File: config.mk
export PLATFORM = asap7
export DESIGN_NAME = sseg_scan_arbiter_flat
export DESIGN_NICKNAME = d
export VERILOG_FILES = /design/src/rtl/sseg_scan_arbiter_if.sv /design/src/rtl/sseg_scan_arbiter.sv /design/src/flat_wrapper.sv
export SDC_FILE = /design/constraint.sdc
export NUM_CORES = 1
export LEC_CHECK = 0
export BUFFER_PORTS_ARGS = -buffer_cell BUFx2_ASAP7_75t_R
export CORE_ASPECT_RATIO = 1.2
export CORE_MARGIN = 1.2
export CORE_UTILIZATION = 35
export CORNER = WC
export CTS_CLUSTER_DIAMETER = 30
export DETAILED_ROUTE_END_ITERATION = 8
export PLACE_DENSITY = 0.6
export SLEW_MARGIN = 20
export SYNTH_ARGS = -nofsm -noshare
export SYNTH_HDL_FRONTEND = slang
export SYNTH_SLANG_ARGS = --single-unit
File: constraint.sdc
# times in ps, capacitances in fF
create_clock -name M_CLOCK -period 870 [get_ports M_CLOCK]
set_input_delay 174 -clock M_CLOCK [delete_from_list [all_inputs] [get_ports M_CLOCK]]
set_output_delay 174 -clock M_CLOCK [all_outputs]
set_load 10 [all_outputs]
File: src/rtl/sseg_scan_arbiter_if.sv
// ----------------------------------------------------------------------------
// sseg_scan_arbiter_if
// Request/data bundle between the display requesters and the display
// scheduler. The requesters (setup editor, message view, time view) sit on the
// master side; the scheduler sits on the slave side.
//
// Signals:
//   edit_req   editor requests the display (highest priority)
//   edit_bcd   editor digits, nibble k = digit k
//   edit_sel   index of the digit being edited (blinked)
//   msg_req    message/seconds view request
//   msg_bcd    message digits
//   time_req   normal time view request (lowest priority)
//   time_bcd   time digits, digit 0 = hours tens
//   time_colon colon request from the time view, 1 = lit
//   grant      one-hot owner: [2] edit, [1] msg, [0] time, 000 = none
//   frame_done one-cycle pulse at each frame boundary
// ----------------------------------------------------------------------------
interface sseg_scan_arbiter_if;
    logic        edit_req;
    logic [15:0] edit_bcd;
    logic [1:0]  edit_sel;
    logic        msg_req;
    logic [15:0] msg_bcd;
    logic        time_req;
    logic [15:0] time_bcd;
    logic        time_colon;
    logic [2:0]  grant;
    logic        frame_done;

    modport master (
        output edit_req,
        output edit_bcd,
        output edit_sel,
        output msg_req,
        output msg_bcd,
        output time_req,
        output time_bcd,
        output time_colon,
        input  grant,
        input  frame_done
    );

    modport slave (
        input  edit_req,
        input  edit_bcd,
        input  edit_sel,
        input  msg_req,
        input  msg_bcd,
        input  time_req,
        input  time_bcd,
        input  time_colon,
        output grant,
        output frame_done
    );
endinterface

File: src/rtl/sseg_scan_arbiter.sv
// ----------------------------------------------------------------------------
// sseg_scan_arbiter
// Display scheduler for a 4-digit multiplexed seven-segment display. Scans the
// digits at a programmable rate, decodes BCD to active-low segments, hands the
// display to one of three requesters (edit > msg > time) only at frame
// boundaries, and blinks the digit being edited.
//
// Parameters:
//   SCAN_DIV    scan counter terminal count; each digit lit SCAN_DIV+1 cycles
//   BLINK_DIV   blink counter terminal count; phase toggles every BLINK_DIV+1
//
// Ports:
//   M_CLOCK      system clock
//   M_RESET_N    asynchronous active-low reset
//   bus          requester bundle (slave side): requests, digit buses, grant,
//                frame_done
//   IO_SSEG      segment drive, active-low, bit 7 = dot (always off)
//   IO_SSEGD     digit enables, active-low, bit k = digit k
//   IO_SSEG_COL  colon, active-low
// ----------------------------------------------------------------------------
module sseg_scan_arbiter #(
    parameter int unsigned SCAN_DIV  = 49999,
    parameter int unsigned BLINK_DIV = 24999999
) (
    input  logic                M_CLOCK,
    input  logic                M_RESET_N,
    sseg_scan_arbiter_if.slave  bus,
    output logic [7:0]          IO_SSEG,
    output logic [3:0]          IO_SSEGD,
    output logic                IO_SSEG_COL
);

    localparam int unsigned SCAN_W  = (SCAN_DIV  > 0) ? $clog2(SCAN_DIV + 1)  : 1;
    localparam int unsigned BLINK_W = (BLINK_DIV > 0) ? $clog2(BLINK_DIV + 1) : 1;
    localparam logic [SCAN_W-1:0]  SCAN_TC  = SCAN_W'(SCAN_DIV);
    localparam logic [BLINK_W-1:0] BLINK_TC = BLINK_W'(BLINK_DIV);

    // Owner encoding equals the one-hot grant value, so grant is the state
    // register itself.
    typedef enum logic [2:0] {
        StNone = 3'b000,
        StTime = 3'b001,
        StMsg  = 3'b010,
        StEdit = 3'b100
    } owner_e;

    owner_e               r_owner;
    owner_e               w_owner_d;
    logic [SCAN_W-1:0]    r_scan_cnt;
    logic [SCAN_W-1:0]    w_scan_cnt_d;
    logic [1:0]           r_idx;
    logic [1:0]           w_idx_d;
    logic [BLINK_W-1:0]   r_blink_cnt;
    logic [BLINK_W-1:0]   w_blink_cnt_d;
    logic                 r_blink_phase;
    logic                 w_blink_phase_d;
    logic                 r_frame_done;
    logic [7:0]           r_sseg;
    logic [7:0]           w_sseg_d;
    logic [3:0]           r_ssegd;
    logic [3:0]           w_ssegd_d;
    logic                 r_col;
    logic                 w_col_d;

    logic                 w_scan_tc;
    logic                 w_boundary;
    logic                 w_edit_enter;
    logic [15:0]          w_src_bcd;
    logic [3:0]           w_nibble;

    // BCD to active-low segments, dot off. 10..14 show a dash, 15 is blank.
    function automatic logic [7:0] f_decode(input logic [3:0] nib);
        logic [7:0] seg;
        unique case (nib)
            4'd0:    seg = 8'hC0;
            4'd1:    seg = 8'hF9;
            4'd2:    seg = 8'hA4;
            4'd3:    seg = 8'hB0;
            4'd4:    seg = 8'h99;
            4'd5:    seg = 8'h92;
            4'd6:    seg = 8'h82;
            4'd7:    seg = 8'hF8;
            4'd8:    seg = 8'h80;
            4'd9:    seg = 8'h98;
            4'd15:   seg = 8'hFF;
            default: seg = 8'hBF;
        endcase
        return seg;
    endfunction

    assign w_scan_tc  = (r_scan_cnt == SCAN_TC);
    assign w_boundary = w_scan_tc && (r_idx == 2'd3);

    // ------------------------------------------------------------------------
    // Scan counter and digit index
    // ------------------------------------------------------------------------
    always_comb begin
        w_scan_cnt_d = r_scan_cnt + SCAN_W'(1);
        w_idx_d      = r_idx;
        if (w_scan_tc) begin
            w_scan_cnt_d = '0;
            w_idx_d      = r_idx + 2'd1;
        end
    end

    always_ff @(posedge M_CLOCK or negedge M_RESET_N) begin
        if (!M_RESET_N) begin
            r_scan_cnt <= '0;
            r_idx      <= 2'd3;
        end else begin
            r_scan_cnt <= w_scan_cnt_d;
            r_idx      <= w_idx_d;
        end
    end

    // ------------------------------------------------------------------------
    // Ownership FSM: only re-evaluated on the 3->0 wrap, so a dropped request
    // keeps the display until the next boundary and nobody is pre-empted.
    // ------------------------------------------------------------------------
    always_comb begin
        w_owner_d = r_owner;
        if (w_boundary) begin
            if (bus.edit_req) begin
                w_owner_d = StEdit;
            end else if (bus.msg_req) begin
                w_owner_d = StMsg;
            end else if (bus.time_req) begin
                w_owner_d = StTime;
            end else begin
                w_owner_d = StNone;
            end
        end
    end

    always_ff @(posedge M_CLOCK or negedge M_RESET_N) begin
        if (!M_RESET_N) begin
            r_owner      <= StNone;
            r_frame_done <= 1'b0;
        end else begin
            r_owner      <= w_owner_d;
            r_frame_done <= w_boundary;
        end
    end

    assign bus.grant      = r_owner;
    assign bus.frame_done = r_frame_done;

    // ------------------------------------------------------------------------
    // Blink timebase. Restarted when edit newly takes the display so the
    // edited digit is visible for a full half-period first.
    // ------------------------------------------------------------------------
    assign w_edit_enter = w_boundary && (w_owner_d == StEdit) && (r_owner != StEdit);

    always_comb begin
        w_blink_cnt_d   = r_blink_cnt + BLINK_W'(1);
        w_blink_phase_d = r_blink_phase;
        if (w_edit_enter) begin
            w_blink_cnt_d   = '0;
            w_blink_phase_d = 1'b0;
        end else if (r_blink_cnt == BLINK_TC) begin
            w_blink_cnt_d   = '0;
            w_blink_phase_d = ~r_blink_phase;
        end
    end

    always_ff @(posedge M_CLOCK or negedge M_RESET_N) begin
        if (!M_RESET_N) begin
            r_blink_cnt   <= '0;
            r_blink_phase <= 1'b0;
        end else begin
            r_blink_cnt   <= w_blink_cnt_d;
            r_blink_phase <= w_blink_phase_d;
        end
    end

    // ------------------------------------------------------------------------
    // Display data for the digit about to be lit. Everything is computed from
    // the next-state owner/index/phase so that enable, segments and colon all
    // change on the same edge, including the boundary edge.
    // ------------------------------------------------------------------------
    always_comb begin
        w_src_bcd = 16'hFFFF;
        case (w_owner_d)
            StEdit:  w_src_bcd = bus.edit_bcd;
            StMsg:   w_src_bcd = bus.msg_bcd;
            StTime:  w_src_bcd = bus.time_bcd;
            default: w_src_bcd = 16'hFFFF;
        endcase
    end

    always_comb begin
        w_nibble = w_src_bcd[3:0];
        unique case (w_idx_d)
            2'd0: w_nibble = w_src_bcd[3:0];
            2'd1: w_nibble = w_src_bcd[7:4];
            2'd2: w_nibble = w_src_bcd[11:8];
            2'd3: w_nibble = w_src_bcd[15:12];
        endcase
    end

    always_comb begin
        w_sseg_d  = f_decode(w_nibble);
        w_ssegd_d = ~(4'b0001 << w_idx_d);
        w_col_d   = 1'b1;
        case (w_owner_d)
            StEdit: begin
                w_col_d = 1'b0;
                if (w_blink_phase_d) begin
                    w_ssegd_d[bus.edit_sel] = 1'b1;
                end
            end
            StTime: begin
                w_col_d = ~bus.time_colon;
            end
            StMsg: begin
                w_col_d = 1'b1;
            end
            default: begin
                // Nobody owns the display: blank it, scanning continues.
                w_sseg_d  = 8'hFF;
                w_ssegd_d = 4'hF;
                w_col_d   = 1'b1;
            end
        endcase
    end

    always_ff @(posedge M_CLOCK or negedge M_RESET_N) begin
        if (!M_RESET_N) begin
            r_sseg  <= 8'hFF;
            r_ssegd <= 4'hF;
            r_col   <= 1'b1;
        end else if (w_scan_tc) begin
            r_sseg  <= w_sseg_d;
            r_ssegd <= w_ssegd_d;
            r_col   <= w_col_d;
        end
    end

    assign IO_SSEG     = r_sseg;
    assign IO_SSEGD    = r_ssegd;
    assign IO_SSEG_COL = r_col;

endmodule

File: src/flat_wrapper.sv
// flat-port wrapper written by rule: the top's interface ports become plain ports
module sseg_scan_arbiter_flat 
#(
    parameter int unsigned SCAN_DIV  = 49999,
    parameter int unsigned BLINK_DIV = 24999999
)
  (M_CLOCK, M_RESET_N, IO_SSEG, IO_SSEGD, IO_SSEG_COL, bus_edit_req, bus_edit_bcd, bus_edit_sel, bus_msg_req, bus_msg_bcd, bus_time_req, bus_time_bcd, bus_time_colon, bus_grant, bus_frame_done);
  sseg_scan_arbiter_if bus_i ();
  input  logic M_CLOCK;
  input  logic M_RESET_N;
  output logic [7:0] IO_SSEG;
  output logic [3:0] IO_SSEGD;
  output logic IO_SSEG_COL;
  input wire logic [$bits(bus_i.edit_req)-1:0] bus_edit_req;
  input wire logic [$bits(bus_i.edit_bcd)-1:0] bus_edit_bcd;
  input wire logic [$bits(bus_i.edit_sel)-1:0] bus_edit_sel;
  input wire logic [$bits(bus_i.msg_req)-1:0] bus_msg_req;
  input wire logic [$bits(bus_i.msg_bcd)-1:0] bus_msg_bcd;
  input wire logic [$bits(bus_i.time_req)-1:0] bus_time_req;
  input wire logic [$bits(bus_i.time_bcd)-1:0] bus_time_bcd;
  input wire logic [$bits(bus_i.time_colon)-1:0] bus_time_colon;
  output wire logic [$bits(bus_i.grant)-1:0] bus_grant;
  output wire logic [$bits(bus_i.frame_done)-1:0] bus_frame_done;
  assign bus_i.edit_req = bus_edit_req;
  assign bus_i.edit_bcd = bus_edit_bcd;
  assign bus_i.edit_sel = bus_edit_sel;
  assign bus_i.msg_req = bus_msg_req;
  assign bus_i.msg_bcd = bus_msg_bcd;
  assign bus_i.time_req = bus_time_req;
  assign bus_i.time_bcd = bus_time_bcd;
  assign bus_i.time_colon = bus_time_colon;
  assign bus_grant = bus_i.grant;
  assign bus_frame_done = bus_i.frame_done;
  sseg_scan_arbiter #(.SCAN_DIV(SCAN_DIV), .BLINK_DIV(BLINK_DIV)) u_core (.M_CLOCK(M_CLOCK), .M_RESET_N(M_RESET_N), .bus(bus_i), .IO_SSEG(IO_SSEG), .IO_SSEGD(IO_SSEGD), .IO_SSEG_COL(IO_SSEG_COL));
endmodule
File: asap7_excerpts/config.mk
# From asap7/config.mk (excerpt)
# A value set with ?= is a default, which the design's own settings replace.
export DONT_USE_CELLS          = *x1p*_ASAP7* *xp*_ASAP7*
export DONT_USE_CELLS          += SDF* ICG*
export PLACE_DENSITY ?= 0.60
export MIN_ROUTING_LAYER       ?= M2
export MIN_CLK_ROUTING_LAYER   ?= M4
export MAX_ROUTING_LAYER       ?= M7
File: asap7_excerpts/tech.lef
# From asap7/lef/asap7_tech_1x_201209.lef (excerpt)
LAYER M2
  TYPE ROUTING ;
  DIRECTION HORIZONTAL ;
  WIDTH 0.018 ;
  PITCH 0.045 0.036 ;
END M2
LAYER M3
  TYPE ROUTING ;
  DIRECTION VERTICAL ;
  PITCH 0.036 ;
  WIDTH 0.018 ;
END M3
LAYER M4
  TYPE ROUTING ;
  DIRECTION HORIZONTAL ;
  PITCH 0.048 ;
  WIDTH 0.024 ;
END M4
LAYER M5
  TYPE ROUTING ;
  DIRECTION VERTICAL ;
  PITCH 0.048 ;
  WIDTH 0.024 ;
END M5
LAYER M6
  TYPE ROUTING ;
  DIRECTION HORIZONTAL ;
  PITCH 0.064 ;
  WIDTH 0.032 ;
END M6
LAYER M7
  TYPE ROUTING ;
  DIRECTION VERTICAL ;
  PITCH 0.064 ;
  WIDTH 0.032 ;
  TYPE ROUTING ;
  DIRECTION VERTICAL ;
END M7
# From asap7/lef/asap7sc7p5t_28_R_1x_220121a.lef (excerpt)
SITE asap7sc7p5t
  CLASS CORE ;
  SIZE 0.054 BY 0.270 ;
END asap7sc7p5t
File: asap7_excerpts/setRC.tcl
# From asap7/setRC.tcl (excerpt)
# kohm/um and fF/um, for estimates until the routed wires are extracted.
set_layer_rc -layer M2 -resistance 4.62311E-02 -capacitance 1.84542E-01
set_layer_rc -layer M3 -resistance 3.63251E-02 -capacitance 1.53955E-01
set_layer_rc -layer M4 -resistance 2.03083E-02 -capacitance 1.89434E-01
set_layer_rc -layer M5 -resistance 1.93005E-02 -capacitance 1.71593E-01
set_layer_rc -layer M6 -resistance 1.18619E-02 -capacitance 1.76146E-01
set_layer_rc -layer M7 -resistance 1.25311E-02 -capacitance 1.47030E-01
set_wire_rc -signal -resistance 3.23151E-02 -capacitance 1.73323E-01
set_wire_rc -clock -resistance 5.13971E-02 -capacitance 1.44549E-01
File: asap7_excerpts/cells.lib
/* Parts of the Liberty data used for synthesis and timing (excerpt, values as in the source).
   Cells: for some kinds of gate, the type with the most instances after synthesis (run 1). Some
   cells of the worst setup path after layout (run 1) are included. Some of that path's arcs have
   their delay table, with only the index points near the path's slews and loads. Where several
   tables fit an arc's edges, the slowest sets its delay; tables that set no delay on this path are
   left out. Units and nominal conditions, the same in each file, are given once. Other cells,
   attributes and tables are omitted. */
/* asap7/lib/NLDM/asap7sc7p5t_AO_RVT_SS_nldm_211120.lib.gz */
library (asap7sc7p5t_AO_RVT_SS_nldm_211120) {
  delay_model : table_lookup;
  capacitive_load_unit (1,ff);
  leakage_power_unit : "1pW";
  time_unit : "1ps";
  voltage_unit : "1V";
  nom_temperature : 100;
  nom_voltage : 0.63;
  operating_conditions (PVT_0P63V_100C) {
    process : 1;
    temperature : 100;
    voltage : 0.63;
  }
  lu_table_template (delay_template_7x7_x1) {
    variable_1 : input_net_transition;
    variable_2 : total_output_net_capacitance;
  }
  cell (AO21x1_ASAP7_75t_R) {
    area : 0.08748;
    leakage_power () {
      value : 1595.57;
    }
    pin (Y) {
      direction : output;
      function : "(A1 * A2) + (B)";
      max_capacitance : 46.08;
    }
    pin (A1) {
      direction : input;
      capacitance : 0.514506;
    }
    pin (A2) {
      direction : input;
      capacitance : 0.528252;
    }
    pin (B) {
      direction : input;
      capacitance : 0.529141;
    }
  }
  cell (AO221x1_ASAP7_75t_R) {
    area : 0.1458;
    pin (Y) {
      direction : output;
      function : "(A1 * A2) + (B1 * B2) + (C)";
      max_capacitance : 46.08;
      timing () {
        related_pin : "A1";
        timing_sense : positive_unate;
        timing_type : combinational;
        when : "(A2 * !B1 * !B2 * !C)";
        cell_rise (delay_template_7x7_x1) {
          index_1 ("10, 20, 40");
          index_2 ("0.72, 1.44, 2.88");
          values ( \
            "38.9888, 44.8866, 55.1452", \
            "42.1959, 48.0858, 58.333", \
            "49.2678, 55.0768, 65.3062" \
          );
        }
      }
    }
    pin (A1) {
      direction : input;
      capacitance : 0.437155;
    }
    pin (A2) {
      direction : input;
      capacitance : 0.404668;
    }
    pin (B1) {
      direction : input;
      capacitance : 0.483656;
    }
    pin (B2) {
      direction : input;
      capacitance : 0.451061;
    }
    pin (C) {
      direction : input;
      capacitance : 0.447895;
    }
  }
}
/* asap7/lib/NLDM/asap7sc7p5t_INVBUF_RVT_SS_nldm_220122.lib.gz */
library (asap7sc7p5t_INVBUF_RVT_SS_nldm_211120) {
  cell (INVx1_ASAP7_75t_R) {
    area : 0.04374;
    leakage_power () {
      value : 707.158;
    }
    pin (Y) {
      direction : output;
      function : "!A";
      max_capacitance : 46.08;
    }
    pin (A) {
      direction : input;
      capacitance : 0.578766;
    }
  }
}
/* asap7/lib/NLDM/asap7sc7p5t_OA_RVT_SS_nldm_211120.lib.gz */
library (asap7sc7p5t_OA_RVT_SS_nldm_211120) {
  lu_table_template (delay_template_7x7_x1) {
    variable_1 : input_net_transition;
    variable_2 : total_output_net_capacitance;
  }
  cell (OA21x2_ASAP7_75t_R) {
    area : 0.10206;
    pin (Y) {
      direction : output;
      function : "(A1 * B) + (A2 * B)";
      max_capacitance : 92.16;
      timing () {
        related_pin : "B";
        timing_sense : positive_unate;
        timing_type : combinational;
        when : "(A1 * !A2)";
        cell_rise (delay_template_7x7_x1) {
          index_1 ("10, 20, 40");
          index_2 ("1.44, 2.88");
          values ( \
            "32.7354, 38.5181", \
            "35.238, 41.0318", \
            "40.1875, 45.9779" \
          );
        }
      }
    }
    pin (A1) {
      direction : input;
      capacitance : 0.513005;
    }
    pin (A2) {
      direction : input;
      capacitance : 0.542924;
    }
    pin (B) {
      direction : input;
      capacitance : 0.531608;
    }
  }
}
/* asap7/lib/NLDM/asap7sc7p5t_SEQ_RVT_SS_nldm_220123.lib */
library (asap7sc7p5t_SEQ_RVT_SS_nldm_220123) {
  lu_table_template (delay_template_7x7) {
    variable_1 : input_net_transition;
    variable_2 : total_output_net_capacitance;
  }
  cell (DFFASRHQNx1_ASAP7_75t_R) {
    area : 0.37908;
    leakage_power () {
      value : 4004.39;
    }
    pin (QN) {
      direction : output;
      function : "IQN";
      max_capacitance : 46.08;
      timing () {
        related_pin : "CLK";
        timing_sense : non_unate;
        timing_type : rising_edge;
        cell_fall (delay_template_7x7) {
          index_1 ("20, 40, 80");
          index_2 ("1.44, 2.88, 5.76, 11.52");
          values ( \
            "95.2297, 109.433, 129.978, 162.66", \
            "102.134, 116.347, 136.878, 169.595", \
            "113.186, 127.4, 147.952, 180.674" \
          );
        }
      }
    }
    pin (CLK) {
      direction : input;
      capacitance : 0.433982;
    }
    pin (D) {
      direction : input;
      capacitance : 0.527811;
    }
    pin (RESETN) {
      direction : input;
      capacitance : 0.704025;
    }
    pin (SETN) {
      direction : input;
      capacitance : 1.02641;
    }
    ff (IQN,IQNN) {
      clear : "!SETN";
      clocked_on : "CLK";
      next_state : "!D";
      preset : "!RESETN";
    }
  }
}
/* asap7/lib/NLDM/asap7sc7p5t_SIMPLE_RVT_SS_nldm_211120.lib.gz */
library (asap7sc7p5t_SIMPLE_RVT_SS_nldm_211120) {
  lu_table_template (delay_template_7x7_x1) {
    variable_1 : input_net_transition;
    variable_2 : total_output_net_capacitance;
  }
  cell (AND2x2_ASAP7_75t_R) {
    area : 0.08748;
    pin (Y) {
      direction : output;
      function : "(A * B)";
      max_capacitance : 92.16;
      timing () {
        related_pin : "A";
        timing_sense : positive_unate;
        timing_type : combinational;
        cell_fall (delay_template_7x7_x1) {
          index_1 ("40, 80, 160");
          index_2 ("1.44, 2.88");
          values ( \
            "42.3114, 47.0452", \
            "54.4402, 59.4088", \
            "70.7507, 76.2048" \
          );
        }
      }
    }
    pin (A) {
      direction : input;
      capacitance : 0.447496;
    }
    pin (B) {
      direction : input;
      capacitance : 0.490388;
    }
  }
  cell (AND3x1_ASAP7_75t_R) {
    area : 0.08748;
    leakage_power () {
      value : 1507.8;
    }
    pin (Y) {
      direction : output;
      function : "(A * B * C)";
      max_capacitance : 46.08;
    }
    pin (A) {
      direction : input;
      capacitance : 0.548668;
    }
    pin (B) {
      direction : input;
      capacitance : 0.511133;
    }
    pin (C) {
      direction : input;
      capacitance : 0.510343;
    }
  }
  cell (OR5x1_ASAP7_75t_R) {
    area : 0.11664;
    pin (Y) {
      direction : output;
      function : "(A) + (B) + (C) + (D) + (E)";
      max_capacitance : 46.08;
      timing () {
        related_pin : "E";
        timing_sense : positive_unate;
        timing_type : combinational;
        cell_fall (delay_template_7x7_x1) {
          index_1 ("20, 40, 80");
          index_2 ("0.72, 1.44, 2.88, 5.76");
          values ( \
            "73.7134, 80.7947, 91.9709, 110.042", \
            "76.7967, 83.8743, 95.0801, 113.129", \
            "81.9727, 89.0235, 100.183, 118.266" \
          );
        }
      }
    }
    pin (A) {
      direction : input;
      capacitance : 0.483058;
    }
    pin (B) {
      direction : input;
      capacitance : 0.434739;
    }
    pin (C) {
      direction : input;
      capacitance : 0.433194;
    }
    pin (D) {
      direction : input;
      capacitance : 0.434474;
    }
    pin (E) {
      direction : input;
      capacitance : 0.47167;
    }
  }
  cell (XNOR2x2_ASAP7_75t_R) {
    area : 0.16038;
    pin (Y) {
      direction : output;
      function : "(A * B) + (!A * !B)";
      max_capacitance : 92.16;
      timing () {
        related_pin : "B";
        timing_sense : negative_unate;
        timing_type : combinational;
        when : "!A";
        cell_rise (delay_template_7x7_x1) {
          index_1 ("80, 160, 320");
          index_2 ("1.44, 2.88");
          values ( \
            "60.2124, 65.4359", \
            "70.7101, 75.972", \
            "83.8617, 89.1498" \
          );
        }
      }
    }
    pin (A) {
      direction : input;
      capacitance : 0.902191;
    }
    pin (B) {
      direction : input;
      capacitance : 0.858791;
    }
  }
}
# The excerpt's cells in the synthesized netlist (run 1)
# cell_type n total_area_um2
set synth_cells_by_type {}
lappend synth_cells_by_type {DFFASRHQNx1 60 22.745}
lappend synth_cells_by_type {INVx1 37 1.618}
lappend synth_cells_by_type {AO21x1 34 2.974}
lappend synth_cells_by_type {AND3x1 26 2.274}
lappend synth_cells_by_type {AND2x2 23 2.012}
lappend synth_cells_by_type {OA21x2 15 1.531}
lappend synth_cells_by_type {XNOR2x2 12 1.925}
lappend synth_cells_by_type {OR5x1 8 0.933}
lappend synth_cells_by_type {AO221x1 2 0.292}
lappend synth_cells_by_type {{other types (34)} 178 19.873}
lappend synth_cells_by_type {total 395 56.177}

# Slew, load and delay along the final worst setup path (run 1)
# Loads are pin plus wire capacitance. Wire resistance can move a delay away from a plain table lookup.
dict set report layout_launch {
  path_kind {flip-flop to flip-flop}
  launch_clock_arrival_ps 89.4
}
# cell_type arc edges wire_delay_in_ps in_slew_ps load_fF arc_delay_ps t_out_ps
set layout_arcs {}
lappend layout_arcs {DFFASRHQNx1 CLK->QN rise->fall 0.0 29.6 3.98 120.4 209.8}
lappend layout_arcs {OR4x2 D->Y fall->fall 0.4 72.9 5.85 100.1 310.2}
lappend layout_arcs {OR5x1 E->Y fall->fall 0.7 52.2 2.52 93.7 404.7}
lappend layout_arcs {OR3x1 B->Y fall->fall 0.2 46.2 9.01 96.7 501.6}
lappend layout_arcs {AND2x2 A->Y fall->fall 1.0 104.8 0.44 55.9 558.5}
lappend layout_arcs {AO32x1 B2->Y fall->fall 0.0 14.6 0.57 44.6 603.1}
lappend layout_arcs {OR4x1 C->Y fall->fall 0.0 17.3 8.54 105.2 708.3}
lappend layout_arcs {XNOR2x2 B->Y fall->rise 0.7 103.5 0.51 59.9 769.0}
lappend layout_arcs {AO221x1 A1->Y rise->rise 0.0 17.6 0.63 40.7 809.7}
lappend layout_arcs {OA21x2 B->Y rise->rise 0.1 20.5 0.65 32.2 841.9}
dict set report layout_capture {
  t_arrival_ps 841.9
  required_time_ps 931.8
  path_slack_ps 89.9
}

==> flow_metrics.py, run 1 <==
metrics = {
    "finish": {
        "num_antenna_cells": 0,
        "final_cells": 630,
        "drive_gt1_frac": 0.383,
        "syn_to_final_growth_pct": 20.6,
        "final_area_um2": 67.8,
        "nNetsFinal": 581,
    },
    "clock_network": {
        "post-cts-setup-buffer-count": 0,
        "ctsHtreeMaxLevel": 3,
        "numCtsBuffers": 9,
        "clk_latency_ps": 91,
        "clockBufferDepth": 2,
        "ctsResizeCount": 0,
        "cts_tree": "done",
        "hold_buffers": 0,
        "clkSinkCount": 60,
        "cts-root-buf": "BUFx4",
        "clkTransAtPathRegs_ps": 31,
    },
    "setup_path": {
        "worstPathMaxFanout": 14,
        "r2r-start": "u_core.r_scan_cnt[0]",
        "r2r_slack_ps": 90,
        "critPathArrivalTime_ps": 842,
        "worstSetupPathType": "flop to flop",
        "ff2ff_path_depth": 9,
        "critPathLaunchType": "flop",
        "timing.rr.end": "u_core.IO_SSEG[1]",
        "cp.required_ps": 932,
        "endpoint_kind": "flop",
    },
    "die": {
        "dieArea_um2": 227,
        "die_height_um": 16.3,
        "start_util": 0.362,
        "row_count": 50,
        "core_area_um2": 155,
        "pin_count": 73,
        "die_w_um": 14.0,
    },
    "synth": {
        "synthArstFlopShare": 1.00,
        "yosysTopAreaCell": "DFFASRHQNx1",
        "synthTopCellsByCount": "DFFASRHQNx1 (60), INVx1 (37), AO21x1 (34), AND3x1 (26), OR3x1 (24)",
        "synth_flop_cell": "DFFASRHQNx1",
        "syn_area_per_cell_um2": 0.142,
        "synth_top_cell_area_share": 0.405,
        "synth_area_leaders": "DFFASRHQNx1 (40%), AO21x1 (5.3%), AND3x1 (4.0%), OR3x1 (3.7%), AND2x2 (3.6%)",
        "yosysWarnings": 1,
        "syn_area_um2": 56.2,
        "yosysSeqAreaShare": 0.405,
        "synth_seq_cells": 60,
        "synth.most_common_cell": "DFFASRHQNx1",
        "yosysUniqueCellTypes": 43,
        "syn_inst": 395,
    },
    "drt": {
        "wl_m2_um": 447,
        "dr_wl_m3_um": 655,
        "via_per_inst": 6.83,
        "dr.pass1.iters": 3,
        "finalWirelength_mm": 1.27,
        "drc": 0,
        "wire_per_inst_um": 2.02,
        "detail-route-antenna-nets": 0,
        "drt_iter0_drc": 89,
        "routed-wl-m4_um": 95,
        "num_vias": 4304,
    },
    "global_route": {
        "grt_usage": 0.0689,
        "grt-ovfl-total": 0,
        "grt_pass1_vias": 4091,
        "grt_start_max_net_pins": 40,
        "grt_pass1_wl_mm": 1.99,
    },
    "sta": {
        "drv_slew": 0,
        "fin_crit_ps": 780,
        "rsz0062_at_grt": "no",
        "setup_tns_ps": 0,
        "slew_headroom": 0.390,
        "worst_pin_slew_ps": 195,
        "finalHoldViolations": 0,
        "fin_skew_ps": 6.56,
        "fin_crit_sh": 0.897,
        "finalSetupViolCount": 0,
        "timing.fmax_mhz": 1280,
    },
    "outcome": {
        "outcome": "finished, final reports clean",
    },
    "pwr": {
        "p_per_area_nw_per_um2": 1740,
        "irDropWorstVdd_uv": 669,
        "leakagePower_nw": 761,
    },
    "worst_hold_path": {
        "worstHoldPathType": "primary input to asynchronous set/reset pin",
    },
    "placement": {
        "port-buffer-count": 71,
        "dp_cells": 614,
        "globalplace.congestion": 0.578,
        "place_area_um2": 65.9,
        "dp_hpwl_um": 992,
    },
    "job": {
        "drv_cap": 0,
    },
}
-- worst max-delay path by stage --
| stage | startpoint | slack, ps | cells past startpoint | end |
|---|---|---|---|---|
| after floorplan | u_core.r_scan_cnt[0] | 155 | 11 | u_core.IO_SSEG[0] |
| after global routing | u_core.r_scan_cnt[0] | 70 | 9 | u_core.IO_SSEG[1] |
| after detailed placement | u_core.r_scan_cnt[0] | 95 | 9 | u_core.IO_SSEG[1] |
| after global placement | u_core.r_scan_cnt[0] | 101 | 9 | u_core.IO_SSEG[1] |
| final | u_core.r_scan_cnt[0] | 90 | 9 | u_core.IO_SSEG[1] |
| after CTS | u_core.r_scan_cnt[0] | 89 | 9 | u_core.IO_SSEG[1] |
-- cells in the final DEF, fill, tap and decap left out, types with 8 or more instances in the layout --
master       count
NOR2x1          15
OAI21x1         15
AND2x2          23
OR3x1           24
XNOR2x2         12
DFFASRHQNx1     60
INVx1           37
TIEHIx1         61
OR5x1            8
OR4x1           10
BUFx2           75
AO21x1          34
AND3x1          26
NAND2x1         16
OA211x2         15
BUFx4            9
OR2x2           14
XOR2x2          11
OA21x2          15
-- kinds of logic (layout without fill, tap and decap cells) --
| family | Yosys count | after routing | synth area share |
|---|---|---|---|
| buf+inv | 56 | 131 | 0.0563 |
| xor+xnor | 23 | 23 | 0.0657 |
| simple gates | 149 | 149 | 0.251 |
| other cells | 1 | 61 | 0.000779 |
| flops | 60 | 60 | 0.405 |
| compound gates | 106 | 106 | 0.222 |
-- worst max-delay path, cell delays in order, from the launching register on --
cell and delay [ps]:
DFFASRHQNx1 120, OR4x2 100, OR5x1 94, OR3x1 97, AND2x2 56, AO32x1 45, OR4x1 105, XNOR2x2 60
AO221x1 41, OA21x2 32
-- registers in the layout (all words and copies together) (netlist names) --
name / flops
u_core.IO_SSEG: 7
u_core.r_blink_phase: 1
u_core.r_blink_cnt: 25
u_core.bus.grant: 3
u_core.r_idx: 2
u_core.r_scan_cnt: 16
u_core.IO_SSEGD: 4
u_core.IO_SSEG_COL: 1
u_core.bus.frame_done: 1
-- cell type report --
type                            instances  area, um^2
Clock buffer                           14        1.75
Clock inverter                          2       0.160
Fill cell                             780        87.5
Inverter                               39        1.74
Multi-Input combinational cell        278        30.2
Sequential cell                        60        22.7
Tap cell                              100        2.92
Tie cell                               61        2.67
Timing Repair Buffer                   76        5.57
-- stage by stage --
stage	total power, W	utilization	hold WS (ps)	setup slack [ps]
after floorplan	0.0000614	-	87.5	155
after global placement	0.0000656	0.424	92.9	101
after detailed placement	0.0000657	0.424	92.9	95.1
after CTS	0.000119	0.436	87.2	89.3
after global routing	0.000122	0.436	86.1	70.1
final	0.000118	0.436	90.0	89.9
-- per-layer routing --
| layer | vias to the layer above | share of wire | GRT usage |
|---|---|---|---|
| M7 | - | 0 | 0 |
| M6 | 0 | 0 | 0 |
| M5 | 0 | 0.059 | 0.0312 |
| M4 | 76 | 0.075 | 0.0204 |
| M3 | 241 | 0.51 | 0.145 |
| M2 | 2381 | 0.35 | 0.138 |
| M1 | 1606 | - | - |
-- power by group --
part,internal [W],switching (W),total [W]
Combinational,0.00000906,0.00000755,0.0000172
Sequential,0.0000447,0.00000280,0.0000476
Clock,0.0000297,0.0000232,0.0000529
(Power assumes the default switching activity.)
==> run 2, diff against run 1 <==
Settings changed: RECOVER_POWER from default to 25.
Clock period 870 ps to 880 ps, I/O delays scaled along.
==> flow_metrics.py, run 2 (synthesized netlist as in run 1, its figures left out) <==
metrics = {
    "setup_path": {
        "cpMaxStageDelayCell": "DFFASRHQNx1",
        "cp.required_ps": 943,
        "crit_chain": "OR4x2 -> OR5x1 -> OR3x1 -> AND2x2 -> AO32x1 -> OR4x1 -> XNOR2x2 -> AO221x1 -> OA21x2",
        "slowest_delay_ps": 120,
        "worst-path-buf-inv": 0,
        "worstPathMaxFanout": 14,
        "worst_path_dominant_cell_family": "simple AND/OR/NAND/NOR gates",
        "critPathArrivalTime_ps": 846,
        "endpoint_kind": "flop",
        "critPathLaunchType": "flop",
        "worstSetupPathType": "flop to flop",
    },
    "sta": {
        "fin_crit_sh": 0.890,
        "finalHoldViolations": 0,
        "rsz0062_at_grt": "no",
        "fin_skew_ps": 6.30,
        "fin_crit_ps": 783,
        "drv_slew": 41,
        "setup_tns_ps": 0,
        "finalSetupViolCount": 0,
        "worst_pin_slew_ps": 328,
        "layout_setup_ws_ps": 96.9,
        "timing.fmax_mhz": 1280,
        "slew_headroom": -0.0254,
    },
    "pwr": {
        "switching_share": 0.288,
        "seqPwrFrac": 0.410,
        "combPwrFrac": 0.147,
        "leakagePower_nw": 757,
        "intPower_w": 0.0000811,
        "clockPowerShare": 0.443,
        "power.switching_w": 0.0000332,
        "p_per_area_nw_per_um2": 1700,
        "irDropWorstVdd_uv": 528,
    },
    "finish": {
        "layout_common_cells": "BUFx2 (77), TIEHIx1 (61), DFFASRHQNx1 (60)",
        "drive_gt1_frac": 0.382,
        "syn_to_final_growth_pct": 20.3,
        "largest_register_ffs": 25,
        "num_antenna_cells": 0,
        "nNetsFinal": 580,
        "max_flop_register": "u_core.r_blink_cnt",
        "nFillCells": 808,
        "final_common_cell": "BUFx2",
    },
    "die": {
        "die_w_um": 14.0,
        "core_area_um2": 155,
        "dieArea_um2": 227,
        "die_height_um": 16.3,
        "start_util": 0.362,
        "row_count": 50,
        "pin_count": 73,
    },
    "job": {
        "drv_cap": 0,
    },
    "clock_network": {
        "clkTransAtPathRegs_ps": 31,
        "cts-root-buf": "BUFx4",
        "numCtsBuffers": 9,
        "clk_latency_ps": 91,
        "clockBufferDepth": 2,
        "ctsResizeCount": 0,
        "clkSinkCount": 60,
        "ctsHtreeMaxLevel": 3,
        "post-cts-setup-buffer-count": 0,
        "cts_tree": "done",
        "hold_buffers": 0,
    },
    "drt": {
        "dr.pass1.iters": 3,
        "drc": 0,
        "detail-route-antenna-nets": 0,
        "num_vias": 4233,
        "via_per_inst": 6.73,
        "drt_iter0_drc": 48,
        "finalWirelength_mm": 1.26,
        "wire_per_inst_um": 2.00,
    },
    "outcome": {
        "outcome": "finished, violations left",
        "violations": "max-slew violations",
    },
    "placement": {
        "port-buffer-count": 71,
        "globalplace.congestion": 0.562,
        "dp_hpwl_um": 992,
        "dp_slack_ps": 103,
    },
    "global_route": {
        "grt_pass1_vias": 4049,
        "grt_usage": 0.0690,
        "grt_start_max_net_pins": 41,
        "grt_pass1_wl_mm": 1.99,
        "grt-ovfl-total": 0,
    },
    "worst_hold_path": {
        "worstHoldPathType": "flop to flop",
    },
}
-- run 2: power groups by stage --
stage                     Clock [W]  Sequential, W  Combinational [W]
after CTS                 0.0000518      0.0000472          0.0000168
final                     0.0000509      0.0000472          0.0000169
after floorplan                   0      0.0000479          0.0000129
after global placement            0      0.0000481          0.0000167
after global routing      0.0000538      0.0000474          0.0000179
after detailed placement          0      0.0000482          0.0000168
-- run 2: worst paths after layout --
kind,end,from,cells past startpoint,slack (ps)
max in group asynchronous,u_core.r_blink_cnt[18],M_RESET_N,2,536
hold reg to reg,u_core.IO_SSEG[5],u_core.IO_SSEG[5],1,92
min in group asynchronous,u_core.r_blink_cnt[6],M_RESET_N,1,151
hold / removal,u_core.IO_SSEG[5],u_core.IO_SSEG[5],1,92
setup reg to reg,u_core.IO_SSEG[1],u_core.r_scan_cnt[0],9,97
setup / recovery,u_core.IO_SSEG[1],u_core.r_scan_cnt[0],9,97
-- run 2: cell type report --
class | instances | area (um^2) | share of cell area
Inverter | 39 | 1.74 | 0.0257
Clock inverter | 2 | 0.160 | 0.00237
Clock buffer | 14 | 1.68 | 0.0248
Sequential cell | 60 | 22.7 | 0.336
Tie cell | 61 | 2.67 | 0.0395
Timing Repair Buffer | 75 | 5.47 | 0.0809
Tap cell | 100 | 2.92 | 0.0431
Multi-Input combinational cell | 278 | 30.2 | 0.447
-- run 2: metal layers --
layer | part of all wire | wire [um] | global-route usage | up-vias
M7 | 0 | 0 | 0 | -
M6 | 0 | 0 | 0 | 0
M5 | 0.063 | 79 | 0.0337 | 0
M4 | 0.067 | 84 | 0.0229 | 71
M3 | 0.51 | 646 | 0.140 | 213
M2 | 0.36 | 451 | 0.141 | 2345
M1 | - | - | - | 1604
-- run 2: metrics by stage --
stage | util | hold WS, ps | power (W) | instances | instance area (um^2)
after floorplan | - | 87.5 | 0.0000607 | 455 | 58.8
after global placement | 0.424 | 92.9 | 0.0000648 | 613 | 65.8
after detailed placement | 0.424 | 91.6 | 0.0000650 | 613 | 65.8
after CTS | 0.435 | 93.3 | 0.000116 | 629 | 67.6
after global routing | 0.435 | 96.2 | 0.000119 | 629 | 67.6
final | 0.435 | 92.3 | 0.000115 | 629 | 67.6
-- run 2: worst register-to-register path, stage delays in order, from the launching register on --
cell and delay (ps):
DFFASRHQNx1 120, OR4x2 99, OR5x1 94, OR3x1 98
AND2x2 59, AO32x1 45, OR4x1 107, XNOR2x2 61
AO221x1 40, OA21x2 32
==> run 3, diff against run 2 <==
Settings changed: BUFFER_PORTS_ARGS -buffer_cell BUFx2_ASAP7_75t_R to -buffer_cell BUFx3_ASAP7_75t_R, PLACE_DENSITY 0.6 to default, PLACE_DENSITY_LB_ADDON from default to 0.2.
==> flow_metrics.py, run 3 (synthesized netlist as in run 1, its figures left out) <==
metrics = {
    "setup_path": {
        "setup.worst_path.start": "u_core.r_scan_cnt[0]",
        "crit_chain": "OR4x2 -> OR5x1 -> OR3x1 -> AND2x2 -> AO32x1 -> OR4x1 -> XNOR2x2 -> AO221x1 -> OA21x2",
        "timing.rr.end": "u_core.IO_SSEG[1]",
        "cpMaxStageDelayCell": "DFFASRHQNx1",
        "critPathArrivalTime_ps": 850,
        "endpoint_kind": "flop",
        "worstSetupPathType": "flop to flop",
        "slowest_delay_ps": 120,
        "worstPathMaxFanout": 14,
        "r2r_slack_ps": 92,
        "cp.required_ps": 942,
        "r2r-start": "u_core.r_scan_cnt[0]",
        "critPathLaunchType": "flop",
        "ff2ff_path_depth": 9,
    },
    "finish": {
        "syn_to_final_growth_pct": 22.2,
        "layout_common_cells": "BUFx3 (70), TIEHIx1 (61), DFFASRHQNx1 (60)",
        "final_util": 0.442,
        "nFillCells": 803,
        "nNetsFinal": 581,
        "largest_register_ffs": 25,
        "final_common_cell": "BUFx3",
        "max_flop_register": "u_core.r_blink_cnt",
        "final_area_um2": 68.6,
        "num_antenna_cells": 0,
        "drive_gt1_frac": 0.381,
    },
    "drt": {
        "wl_m2_um": 462,
        "via_per_inst": 6.80,
        "dr_wl_m3_um": 668,
        "wire_per_inst_um": 2.04,
        "drt_iter0_drc": 123,
        "finalWirelength_mm": 1.28,
        "num_vias": 4270,
        "dr.pass1.iters": 3,
        "detail-route-antenna-nets": 0,
        "drc": 0,
        "routed-wl-m4_um": 93,
    },
    "placement": {
        "port-buffer-count": 71,
        "place_area_um2": 66.9,
        "globalplace.congestion": 0.580,
        "dp_hpwl_mm": 1.00,
    },
    "sta": {
        "setup_tns_ps": 0,
        "fin_crit_ps": 788,
        "finalSetupViolCount": 0,
        "slew_headroom": -0.0588,
        "worst_pin_slew_ps": 339,
        "timing.fmax_mhz": 1270,
        "drv_slew": 47,
        "fin_crit_sh": 0.895,
        "finalHoldViolations": 0,
        "fin_skew_ps": 5.87,
        "rsz0062_at_grt": "no",
    },
    "die": {
        "die_w_um": 14.0,
        "pin_count": 73,
        "die_height_um": 16.3,
        "row_count": 50,
        "core_area_um2": 155,
        "start_util": 0.362,
        "dieArea_um2": 227,
    },
    "clock_network": {
        "cts-root-buf": "BUFx4",
        "ctsResizeCount": 0,
        "post-cts-setup-buffer-count": 0,
        "clkTransAtPathRegs_ps": 29,
        "clkSinkCount": 60,
        "clk_latency_ps": 91,
        "hold_buffers": 0,
        "clockBufferDepth": 2,
        "cts_tree": "done",
        "numCtsBuffers": 9,
        "ctsHtreeMaxLevel": 3,
    },
    "worst_hold_path": {
        "worstHoldPathType": "flop to flop",
        "hold_path.startpoint": "u_core.IO_SSEG[5]",
        "whs_path_depth": 1,
        "hold_end": "u_core.IO_SSEG[5]",
    },
    "pwr": {
        "leakagePower_nw": 801,
        "irDropWorstVdd_uv": 593,
        "p_per_area_nw_per_um2": 1690,
    },
    "outcome": {
        "outcome": "finished, violations left",
        "violations": "max-slew violations",
    },
    "global_route": {
        "grt_pass1_wl_mm": 2.04,
        "grt_pass1_vias": 4103,
        "grt_start_max_net_pins": 47,
        "grt-ovfl-total": 0,
        "grt_usage": 0.0705,
    },
    "job": {
        "drv_cap": 0,
    },
}
==> run 3: cell count changes in the layout (fill, tap and decap cells not counted) <==
cell | before | now
BUFx2 | 77 | 7
INVx3 | 1 | 0
BUFx8 | 0 | 1
INVx4 | 1 | 0
BUFx3 | 0 | 70
==> run 3: worst max path at each step <==
| stage | endpoint | slack [ps] | depth (start not counted) |
|---|---|---|---|
| finish | u_core.IO_SSEG[1] | 92 | 9 |
| global route | u_core.IO_SSEG[1] | 73 | 9 |
| CTS | u_core.IO_SSEG[1] | 94 | 9 |
| detailed placement | u_core.IO_SSEG[1] | 99 | 9 |
| global placement | u_core.IO_SSEG[1] | 108 | 9 |
| floorplan | u_core.IO_SSEG[0] | 165 | 11 |
==> run 3: area by class of cell <==
| class | count | area (um^2) | share of cell area |
|---|---|---|---|
| clock buffer | 14 | 1.78 | 0.0259 |
| multi-input combinational | 278 | 30.2 | 0.440 |
| tie | 61 | 2.67 | 0.0389 |
| timing repair buffer | 76 | 6.56 | 0.0956 |
| tap | 100 | 2.92 | 0.0425 |
| sequential | 60 | 22.7 | 0.331 |
| inverter | 39 | 1.74 | 0.0253 |
==> run 3: metal layers <==
metal,share of wire,GRT usage
M2,0.36,0.145
M3,0.52,0.147
M4,0.073,0.0265
M5,0.045,0.0254
M6,0,0
M7,0,0
==> run 3: report_power, final <==
group | total (W) | internal, W | leakage [nW] | switching [W]
combinational | 0.0000181 | 0.0000100 | 648 | 0.00000743
sequential | 0.0000471 | 0.0000442 | 122 | 0.00000274
clock | 0.0000508 | 0.0000293 | 31.8 | 0.0000215
total | 0.000116 | 0.0000835 | 801 | 0.0000317
==> run 3: through the flow <==
stage          total power [W]  setup WS, ps  hold slack [ps]  instances
2_1_floorplan        0.0000607           165             87.5        455
4_1_cts               0.000117          94.5             93.5        628
3_5_place_dp         0.0000662          99.0             90.9        614
6_report              0.000116          92.4             92.8        628
3_3_place_gp         0.0000660           108             93.0        614
5_1_grt               0.000120          72.7             96.5        628
==> run 3: critical path, delay by kind of cell (launching register included) <==
kind / cells / cell delay, ps
and+or+nand+nor: 5 / 459
AOI/OAI and AO/OA: 3 / 117
DFF: 1 / 120
xor gates and xnor gates: 1 / 61
